===== src/rtl/rf_wb_arbiter.sv =====
// Register-file write-port controller: clears x1..x31 after reset, then round-robins ALU/LSU writebacks.
// Latency: an accepted request appears on rf_wr_* one cycle later. Backpressure: the combinational ready goes to at most one requester.
module rf_wb_arbiter #(
    parameter int DATA_WIDTH = 32,
    parameter int CNT_WIDTH  = 16
) (
    input  logic                  clk,
    input  logic                  reset,
    input  logic                  req0_valid,
    input  logic [4:0]            req0_addr,
    input  logic [DATA_WIDTH-1:0] req0_data,
    output logic                  req0_ready,
    input  logic                  req1_valid,
    input  logic [4:0]            req1_addr,
    input  logic [DATA_WIDTH-1:0] req1_data,
    output logic                  req1_ready,
    output logic                  rf_wr_en,
    output logic [4:0]            rf_wr_addr,
    output logic [DATA_WIDTH-1:0] rf_wr_data,
    output logic                  init_done,
    output logic [CNT_WIDTH-1:0]  stall0_cnt,
    output logic [CNT_WIDTH-1:0]  stall1_cnt
);

    typedef enum logic {ST_INIT, ST_RUN} state_t;

    state_t                state_q, state_d;
    logic [4:0]            init_cnt_q, init_cnt_d;
    logic                  last_grant_q, last_grant_d;
    logic                  wr_en_q, wr_en_d;
    logic [4:0]            wr_addr_q, wr_addr_d;
    logic [DATA_WIDTH-1:0] wr_data_q, wr_data_d;
    logic                  init_done_q, init_done_d;
    logic [CNT_WIDTH-1:0]  stall0_q, stall0_d;
    logic [CNT_WIDTH-1:0]  stall1_q, stall1_d;
    logic                  grant0, grant1;

    // On a tie the requester that did not win last time is served.
    always_comb begin
        grant0 = 1'b0;
        grant1 = 1'b0;
        if (state_q == ST_RUN) begin
            if (req0_valid && req1_valid) begin
                grant0 = last_grant_q;
                grant1 = ~last_grant_q;
            end else begin
                grant0 = req0_valid;
                grant1 = req1_valid;
            end
        end
    end

    always_comb begin
        state_d      = state_q;
        init_cnt_d   = init_cnt_q;
        last_grant_d = last_grant_q;
        wr_en_d      = 1'b0;
        wr_addr_d    = wr_addr_q;
        wr_data_d    = wr_data_q;
        init_done_d  = init_done_q;
        stall0_d     = stall0_q;
        stall1_d     = stall1_q;

        if (state_q == ST_INIT) begin
            wr_en_d    = 1'b1;
            wr_addr_d  = init_cnt_q;
            wr_data_d  = '0;
            init_cnt_d = init_cnt_q + 5'd1;
            if (init_cnt_q == 5'd31) begin
                state_d     = ST_RUN;
                init_done_d = 1'b1;
            end
        end else if (grant0) begin
            wr_en_d      = (req0_addr != 5'd0);
            wr_addr_d    = req0_addr;
            wr_data_d    = req0_data;
            last_grant_d = 1'b0;
        end else if (grant1) begin
            wr_en_d      = (req1_addr != 5'd0);
            wr_addr_d    = req1_addr;
            wr_data_d    = req1_data;
            last_grant_d = 1'b1;
        end

        // Counters stick at all-ones rather than wrapping.
        if (req0_valid && !grant0 && (stall0_q != '1))
            stall0_d = stall0_q + CNT_WIDTH'(1);
        if (req1_valid && !grant1 && (stall1_q != '1))
            stall1_d = stall1_q + CNT_WIDTH'(1);
    end

    always_ff @(posedge clk) begin
        if (reset) begin
            state_q      <= ST_INIT;
            init_cnt_q   <= 5'd1;
            last_grant_q <= 1'b1;
            wr_en_q      <= 1'b0;
            wr_addr_q    <= 5'd0;
            wr_data_q    <= '0;
            init_done_q  <= 1'b0;
            stall0_q     <= '0;
            stall1_q     <= '0;
        end else begin
            state_q      <= state_d;
            init_cnt_q   <= init_cnt_d;
            last_grant_q <= last_grant_d;
            wr_en_q      <= wr_en_d;
            wr_addr_q    <= wr_addr_d;
            wr_data_q    <= wr_data_d;
            init_done_q  <= init_done_d;
            stall0_q     <= stall0_d;
            stall1_q     <= stall1_d;
        end
    end

    assign req0_ready = grant0;
    assign req1_ready = grant1;
    assign rf_wr_en   = wr_en_q;
    assign rf_wr_addr = wr_addr_q;
    assign rf_wr_data = wr_data_q;
    assign init_done  = init_done_q;
    assign stall0_cnt = stall0_q;
    assign stall1_cnt = stall1_q;

endmodule


===== config.mk =====
export PLATFORM = ihp-sg13g2
export DESIGN_NAME = rf_wb_arbiter
export DESIGN_NICKNAME = d
export VERILOG_FILES = /design/src/rtl/rf_wb_arbiter.sv
export SDC_FILE = /design/constraint.sdc
export NUM_CORES = 1
export LEC_CHECK = 0
export BUFFER_PORTS_ARGS = -buffer_cell sg13g2_buf_2
export CORE_MARGIN = 30
export CORE_UTILIZATION = 40
export CTS_BUF_LIST = sg13g2_buf_4 sg13g2_buf_8
export DETAILED_ROUTE_END_ITERATION = 10
export PLACE_DENSITY_LB_ADDON = 0.1
export SYNTH_ARGS = -nofsm -noshare
export SYNTH_HDL_FRONTEND = slang
export SYNTH_SLANG_ARGS = --single-unit

===== constraint.sdc =====
create_clock -name clk -period 2.5 [get_ports clk]
set_clock_uncertainty 0.15 [all_clocks]
set_input_delay 0.375 -clock clk [delete_from_list [all_inputs] [get_ports clk]]
set_output_delay 0.375 -clock clk [all_outputs]
set_load 0.02 [all_outputs]

==> key figures, run 1 <==
Status
  – Run status: finished, violations left
  – Failing checks: max-fanout violations

Clock network
  – Hold buffer count at CTS: 0
  – Clk sink count: 78
  – Worst-path clk slew: 0.03 ns
  – Clock tree root driver cell: buf_4
  – H-tree Lvls: 4
  – Resize count post-CTS: 0
  – CTS tree: built
  – # Post-CTS Setup Buffers: 0
  – Clock Latency Late Sink: 0.33 ns
  – CTS Buf Count: 17
  – Clock Tree Buf Depth: 2

Worst setup path
  – Critical path required time: 1.98 ns
  – RR Endpoint: rf_wr_data[10]
  – Crit path max fanout: 8
  – CP arrival: 1.35 ns
  – Worst Setup Start Kind: register
  – Crit Path Category: register to output pin
  – Critical Path End Type: output pin
  – Worst reg2reg path depth: 6
  – R2r setup slk: 0.90 ns
  – Worst R2R Start: state_q

Finish
  – Reg area: 3820 µm²
  – Diodes inserted: 0
  – Nets@finish: 774
  – Layout area overhead: 30.0%
  – Share of cells above drive strength 1: 0.254
  – Area of the multi-input gates: 3230 µm²
  – # fillers: 1110
  – Layout Cells excl Fill: 696

Die
  – Die X: 197 µm
  – Initial Utilization: 0.403
  – Well Taps: 0
  – IO Count: 151
  – Core Rows: 36
  – Core Area: 18600 µm²
  – Die area: 38700 µm²
  – Die Y-Extent: 197 µm

STA
  – RSZ-0062 raised after global routing: no
  – Max-fanout violation count: 1
  – Fin crit period: 1.87 ns
  – Setup_tns: 0 ns
  – Max-slew violations: 0
  – Worst Tran Pin Value: 0.355 ns
  – Final period utilization: 0.750
  – Final setup viols: 0
  – Slew margin rel.: 0.858
  – Fin. Hold Viols: 0
  – Fmax: 534 MHz
  – Hold slack: 0.0655 ns
  – Final setup margin: 0.626 ns

Yosys
  – Synth cell types: 33
  – Synth area leaders: dfrbpq_1 (51%), nor2_1 (9.2%), mux2_1 (8.3%), nor3_1 (7.2%), a21oi_1 (2.9%)
  – Area leader, netlist: dfrbpq_1
  – Synth Warn #: 1
  – Synthesized area: 7480 µm²
  – Most common cell in the netlist: nor2_1
  – Cell count after synthesis: 449
  – Seq/Total Area, Yosys: 0.511
  – Avg Cell Area, Syn: 16.6 µm²
  – Share of the synthesized area in the top cell type: 0.511
  – Synth Register Bits: 78
  – Post-synth top cells: nor2_1 (95), dfrbpq_1 (78), nor3_1 (59)
  – Prevailing post-synth register cell: dfrbpq_1

Placement
  – Placed Instances: 677
  – HPWL Detailed: 15.4 mm
  – Placement Setup Slack: 0.632 ns
  – PortBufs: 150
  – Placer Congestion: 0.578

Power
  – Reg power frac: 0.650
  – P_leak: 588 nW
  – Switching Fraction: 0.151
  – Clk network pwr share: 0.311
  – Power Density: 271 nW/µm²
  – Share of total power in combinational logic: 0.040
  – Worst VDD drop: 0.00403 V
  – Int Power: 2.24 mW
  – P_sw: 0.399 mW

Worst hold path
  – Hold_sp: reset
  – Worst min path class: input pin to register
  – Hold Path Stages: 2
  – Hold Path End: stall0_cnt[13]

Global route
  – Grt ovf: 0
  – Initial antenna violation count: 0
  – Largest net degree at the start of global routing: 17
  – Total global routing track utilization: 0.0635
  – First-pass GRT wire length: 27.4 mm
  – Vias in the first global route: 3899

Route
  – Via count: 3658
  – Via density: 5.26
  – Final ANT Viol Nets: 0
  – Total Wirelength: 18.4 mm
  – # DRC: 0
  – DR pass1 iterations: 4
  – Wire per inst: 26.5 µm
  – First DRT Iteration DRCs: 111

Job
  – Max_cap viols: 0
## worst max-delay path by stage
| stage | from | to | slack (ns) | depth (start not counted) |
|---|---|---|---|---|
| after floorplan | req0_valid | req1_ready | 1.06 | 6 |
| after global placement | req0_valid | rf_wr_data[12] | 0.70 | 8 |
| after detailed placement | req0_valid | rf_wr_data[12] | 0.63 | 8 |
| after CTS | last_grant_q | req0_ready | 0.57 | 5 |
| after global routing | state_q | req0_ready | 0.43 | 4 |
| final | last_grant_q | req0_ready | 0.63 | 5 |
## state kept, by name, indices dropped and copies added, names as in the netlist
| name | flops |
|---|---|
| stall1_cnt | 16 |
| init_cnt_q | 5 |
| rf_wr_data | 32 |
| last_grant_q | 1 |
| rf_wr_en | 1 |
| rf_wr_addr | 5 |
| init_done | 1 |
| state_q | 1 |
| stall0_cnt | 16 |
## power groups by stage
stage | combinational [mW] | clock (mW) | sequential, mW
global placement | 0.104 | 0 | 1.73
CTS | 0.104 | 0.843 | 1.71
finish | 0.105 | 0.819 | 1.71
detailed placement | 0.104 | 0 | 1.73
global route | 0.117 | 0.894 | 1.71
floorplan | 0.0387 | 0 | 1.73
## layout by cell type, fill, tap and decap left out, drive strengths merged
cell type / n
a21o: 4
a21oi: 25
a221oi: 5
a22oi: 2
and2: 5
and3: 5
and4: 2
buf: 196
dfrbpq: 78
inv: 24
mux2: 34
nand2: 12
nand2b: 4
nand3: 13
nand4: 9
nor2: 98
nor2b: 7
nor3: 61
nor4: 6
o21ai: 12
or3: 2
or4: 3
tiehi: 78
xnor2: 7
xor2: 4
## final cells by class
type	count	share of cell area
Multi-Input combinational cell	320	0.333
Inverter	22	0.0125
Tie cell	78	0.0582
Clock inverter	2	0.00112
Sequential cell	78	0.393
Timing Repair Buffer	179	0.162
Clock buffer	17	0.0403
## layer usage
layer / share of wire / GRT usage / routed length, µm
Metal2: 0.55 / 0.161 / 10100
Metal4: 0.016 / 0 / 303
Metal3: 0.44 / 0.0997 / 8030
Metal5: 0 / 0 / 0
## metrics by stage
stage	total power, mW	util	cell area (µm²)
after floorplan	1.77	-	8030
after global placement	1.83	0.502	9320
after detailed placement	1.83	0.502	9320
after CTS	2.66	0.524	9720
after global routing	2.72	0.524	9720
final	2.64	0.524	9720
## critical path, cell delays in order (launching register included)
cell and delay [ns]:
dfrbpq_1 0.20, nand2b_2 0.12, nand3_1 0.20, inv_1 0.20, buf_2 0.17, buf_2 0.13
## kinds of logic after synthesis
| logic type | share of synthesized area |
|---|---|
| AO/OA/AOI/OAI | 0.0650 |
| buffers and inverters | 0.0553 |
| multiplexers | 0.0825 |
| AND/OR/NAND/NOR | 0.264 |
| other | 0.000971 |
| XOR/XNOR | 0.0214 |
| flip-flops | 0.511 |
Note: power is estimated with default switching activity, not from simulation.
==> run 2: changes to the inputs <==
clock period = 1.6 ns   (was 2.5 ns; I/O delays follow)
==> run 2 against run 1 <==
Critical path depth increased by 1. Non-clock buffer count rose by 51. Critical endpoint is now req1_ready. Sequential share of layout area decreased by 2.9 points. Worst hold slack worse by 0.054 ns. First-iteration DRC count up 52%. Flip-flop and latch count stayed put. Final area is 8.0% higher. Clock power is 53% higher. Largest power group unchanged. The run still ends with max-fanout violations unresolved.
==> key figures, run 2 (same netlist as run 1, synthesis figures left out) <==
Finish
  – Most frequent cells in the layout: buf_2 (156), nor2_1 (95), tiehi (78), dfrbpq_1 (76), nor3_1 (59)
  – Layout Cells excl Fill: 747
  – Share of cells above drive strength 1: 0.253
  – Cell area after layout: 10500 µm²
  – Nets@finish: 825
  – Layout area overhead: 40.4%
  – Diodes inserted: 0
  – Largest register FFs: 32
  – Final core utilization: 0.566
  – Commonest non-fill, non-tap cell in the layout: buf_2

Die
  – Core Rows: 36
  – Well Taps: 0
  – Initial Utilization: 0.403
  – IO Count: 151
  – Die Y-Extent: 197 µm
  – Die X: 197 µm
  – Core Area: 18600 µm²
  – Die area: 38700 µm²

Route
  – # DRC: 0
  – Metal3 wire length: 8.51 mm
  – Via count: 3975
  – Total Wirelength: 19.0 mm
  – WL Metal2: 10.2 mm
  – Metal4 wire len: 232 µm
  – Via density: 5.32
  – Wire per inst: 25.4 µm
  – DR pass1 iterations: 4
  – Final ANT Viol Nets: 0
  – First DRT Iteration DRCs: 169

Worst setup path
  – Worst reg2reg path depth: 10
  – R2r setup slk: 0.15 ns
  – Worst Setup Start Kind: register
  – Crit path max fanout: 8
  – Critical path required time: 1.21 ns
  – Critical Path End Type: output pin
  – Crit Path Category: register to output pin
  – CP arrival: 1.08 ns

Clock network
  – CTS Buf Count: 17
  – Clock Tree Buf Depth: 2
  – Clock tree root driver cell: buf_4
  – H-tree Lvls: 4
  – CTS tree: built
  – Clk sink count: 78
  – Worst-path clk slew: 0.03 ns
  – Clock Latency Late Sink: 0.33 ns

Status
  – Failing checks: max-fanout violations
  – Run status: finished, violations left

Global route
  – Largest net degree at the start of global routing: 17
  – First-pass GRT wire length: 28.6 mm
  – Grt ovf: 0
  – Initial antenna violation count: 0
  – Total global routing track utilization: 0.0653
  – Vias in the first global route: 4161

Power
  – Power Density: 395 nW/µm²
  – Worst VDD drop: 0.00321 V
  – Tot Pwr: 4.15 mW
  – P_leak: 560 nW

STA
  – Hold slack: 0.0119 ns
  – Max-fanout violation count: 1
  – Final setup margin: 0.125 ns
  – Final setup viols: 0
  – Fin. Hold Viols: 0
  – Worst Tran Pin Value: 0.247 ns
  – Final period utilization: 0.922
  – Slew margin rel.: 0.901
  – Setup_tns: 0 ns
  – RSZ-0062 raised after global routing: no
  – Max-slew violations: 0
  – Fin crit period: 1.47 ns
  – Fmax: 678 MHz

Placement
  – HPWL Detailed: 15.3 mm
  – Post-DP Area: 9440 µm²
  – Placed Instances: 688
  – PortBufs: 150
  – Placer Congestion: 0.594
  – Placement Setup Slack: 0.186 ns

Worst hold path
  – Hold Path Stages: 3
  – Worst min path class: input pin to register

Job
  – Max_cap viols: 0
run 2: cell types whose count changed in the layout (fill, tap and decap cells not counted), sizes merged:
| cell | delta |
|---|---|
| dlygate4sd3 | +36 |
| buf | +15 |
run 2: repair_timing:
| action | CTS | global route |
|---|---|---|
| hold buffers | 37 | 0 |
| pin swaps | 0 | 1 |
| resized for setup | 2 | 4 |
| setup buffers | 0 | 4 |
| endpoints found under the setup margin | 1 | 3 |
| endpoints found under the hold margin | 37 | 0 |
run 2: report_power, final:
group | total, mW | internal, mW | switching [mW]
Clock | 1.25 | 0.756 | 0.495
Combinational | 0.221 | 0.123 | 0.0975
Sequential | 2.68 | 2.66 | 0.0151
Total | 4.15 | 3.54 | 0.607
run 2: worst paths after layout:
path                                     from              to
worst min-delay path             req1_addr[0]   rf_wr_addr[0]
worst max register to register   last_grant_q  rf_wr_data[17]
worst min register to register  rf_wr_addr[3]   rf_wr_addr[3]
worst max-delay path             last_grant_q      req1_ready
run 2: metal layers:
metal,track usage,vias to the layer above,part of all wire
Metal2,0.161,1792,0.54
Metal4,0,0,0.012
Metal5,0,-,0
Metal3,0.106,56,0.45
Metal1,-,2127,-
run 2: final cells by class:
cell class / instances / area (µm²)
flip-flops and latches: 78 / 3820
multi-input cells: 320 / 3230
inverters: 22 / 123
tie cells: 78 / 566
clock inverters: 2 / 10.9
repair buffers: 230 / 2340
clock buffers: 17 / 392
fillers: 1049 / 8060
run 2: critical path, cell delays in order, from the launching register on:
cell and delay [ns]:
dfrbpq_2 0.19, nand2_1 0.07, nand3_1 0.12, buf_8 0.11, buf_4 0.10, inv_1 0.05, buf_2 0.11
==> run 3: changes to the inputs <==
ABC_AREA = 1   (was default)
CTS_BUF_LIST = sg13g2_buf_16   (was sg13g2_buf_4 sg13g2_buf_8)
==> run 3 against run 2 <==
The run still ends with max-fanout violations unresolved. Critical path depth up 4. Utilization up 0.060 points. Wire length up 4.7%. Synthesized cell count up 19%. Non-clock buffer count down 17. Worst hold slack better by 0.048 ns. Sequential power about the same. Global-route usage up 0.056 points. Setup slack worse by 0.067 ns. Combinational power about the same. Flip-flop and latch count unchanged. Sequential share of layout area down 0.67 points. Largest power group unchanged.
==> key figures, run 3 <==
Status
  – Run status: finished, violations left
  – Failing checks: max-fanout violations

Placement
  – Placer Congestion: 0.561
  – Post-DP Area: 9810 µm²
  – Placed Instances: 783
  – Placement Setup Slack: 0.0599 ns
  – PortBufs: 150
  – HPWL Detailed: 16.5 mm

Yosys
  – Cell count after synthesis: 533
  – Area leader, netlist: dfrbpq_1
  – Synthesized area: 7740 µm²
  – Seq/Total Area, Yosys: 0.494
  – Prevailing post-synth register cell: dfrbpq_1
  – Most common cell in the netlist: nand2_1
  – Share of the synthesized area in the top cell type: 0.494
  – Synth area leaders: dfrbpq_1 (49%), nand2_1 (8.3%), nand2b_1 (7.9%), a21oi_1 (7.4%), nand3_1 (6.7%)
  – Avg Cell Area, Syn: 14.5 µm²
  – Synth cell types: 28
  – Synth Register Bits: 78
  – Post-synth top cells: nand2_1 (89), dfrbpq_1 (78), nand2b_1 (67)
  – Synth Warn #: 1

Finish
  – Final core utilization: 0.566
  – Cell area after layout: 10700 µm²
  – Largest register FFs: 32
  – Nets@finish: 890
  – Share of cells above drive strength 1: 0.248
  – Area of the multi-input gates: 3430 µm²
  – Layout Cells excl Fill: 812
  – Commonest non-fill, non-tap cell in the layout: buf_2
  – Layout area overhead: 38.1%
  – Most frequent cells in the layout: buf_2 (155), nand2_1 (89), tiehi (78), dfrbpq_1 (76), nand2b_1 (67)
  – # fillers: 1122
  – Reg area: 3820 µm²
  – Diodes inserted: 0

STA
  – Fmax: 649 MHz
  – Setup_tns: 0 ns
  – Slew margin rel.: 0.901
  – Fin. Hold Viols: 0
  – Fin crit period: 1.54 ns
  – Max-slew violations: 0
  – RSZ-0062 raised after global routing: yes
  – Worst Tran Pin Value: 0.249 ns
  – Final setup margin: 0.0582 ns
  – Final setup viols: 0
  – Hold slack: 0.0603 ns
  – Final period utilization: 0.964
  – Max-fanout violation count: 1

Clock network
  – H-tree Lvls: 4
  – Clock Latency Late Sink: 0.21 ns
  – Clock tree root driver cell: buf_16
  – CTS tree: built
  – Worst-path clk slew: 0.02 ns
  – Hold buffer count at CTS: 0
  – Clk sink count: 78
  – Clock Tree Buf Depth: 2
  – CTS Buf Count: 17

Global route
  – Largest net degree at the start of global routing: 17
  – Initial antenna violation count: 0
  – GR Metal3 Demand/Resource: 0.102
  – First-pass GRT wire length: 28.9 mm
  – Total global routing track utilization: 0.0659
  – Metal2 usage: 0.168
  – Metal4 Usage GRT: 0
  – Vias in the first global route: 4184
  – Grt ovf: 0
  – Busiest layer in global routing: Metal2

Power
  – Worst VDD drop: 0.00542 V
  – Power Density: 474 nW/µm²
  – P_leak: 558 nW
  – Tot Pwr: 5.07 mW

Die
  – IO Count: 151
  – Die X: 199 µm
  – Well Taps: 0
  – Initial Utilization: 0.410
  – Core Area: 18900 µm²
  – Core Rows: 36
  – Die Y-Extent: 199 µm
  – Die area: 39600 µm²

Route
  – First DRT Iteration DRCs: 227
  – Total Wirelength: 19.9 mm
  – Metal3 wire length: 8.54 mm
  – WL Metal2: 11.0 mm
  – Final ANT Viol Nets: 0
  – Via density: 5.03
  – Wire per inst: 24.5 µm
  – Metal4 wire len: 292 µm
  – # DRC: 0
  – Via count: 4083
  – DR pass1 iterations: 4

Worst hold path
  – Worst min path class: input pin to register
  – Hold_sp: reset

Worst setup path
  – Worst setup path startpoint: stall1_cnt[0]
  – Crit Path Category: register to register
  – Crit path max fanout: 8
  – CP arrival: 1.48 ns
  – Worst R2R Start: stall1_cnt[0]
  – Critical path required time: 1.54 ns
  – Critical Path End Type: register
  – Worst Setup Start Kind: register

Job
  – Max_cap viols: 0
run 3: changes by cell type after synthesis, moves of 34 or more:
cell	before	now
a21oi_1	24	63
mux2_1	34	0
nand2_1	12	89
nand2b_1	3	67
nand3_1	13	57
nor2_1	95	31
nor3_1	59	8
run 3: area by class of cell:
cell class | count | share of cell area
tie cells | 78 | 0.0530
clock inverters | 2 | 0.00102
inverters | 40 | 0.0207
flip-flops and latches | 78 | 0.358
clock buffers | 17 | 0.0721
repair buffers | 213 | 0.175
multi-input cells | 384 | 0.321
run 3: cells by family (layout without fill, tap and decap cells):
group                  count (synthesis)  count (layout)  synth area share
flip-flops                            78              78             0.494
XOR/XNOR                              13              13            0.0244
buffers and inverters                 70             272            0.0647
AO/OA/AOI/OAI                         82              82            0.0984
other                                  1              78          0.000937
AND/OR/NAND/NOR                      289             289             0.318
run 3: per-layer routing:
layer,vias up,part of all wire
Metal2,1751,0.55
Metal1,2273,-
Metal3,59,0.43
Metal4,0,0.015
Metal5,-,0
run 3: report_power, final:
part	internal, mW	switching [mW]	total, mW
registers	2.66	0.00955	2.67
clock network	1.53	0.640	2.17
logic	0.109	0.108	0.218
run 3: repair_timing:
item | 4_1_cts | 5_1_grt
setup buffers | 0 | 10
gates resized for setup | 0 | 10
setup endpoints to repair | 0 | 26
run 3: final timing paths:
| path | endpoint | slack, ns | cells past startpoint |
|---|---|---|---|
| worst max-delay path | stall1_cnt[2] | 0.06 | 10 |
| worst min-delay path | stall0_cnt[3] | 0.06 | 2 |
| worst max register to register | stall1_cnt[2] | 0.06 | 10 |
| worst min register to register | init_done | 0.15 | 2 |
run 3: worst max-delay path, stage by stage, from the launching register on:
cell,delay [ns]
dfrbpq_2,0.20
nand2_2,0.07
nor3_2,0.12
nand4_1,0.18
nor3_2,0.13
nand4_1,0.19
buf_2,0.16
buf_2,0.09
nand3_1,0.04
nand2_1,0.05
nor2b_1,0.05
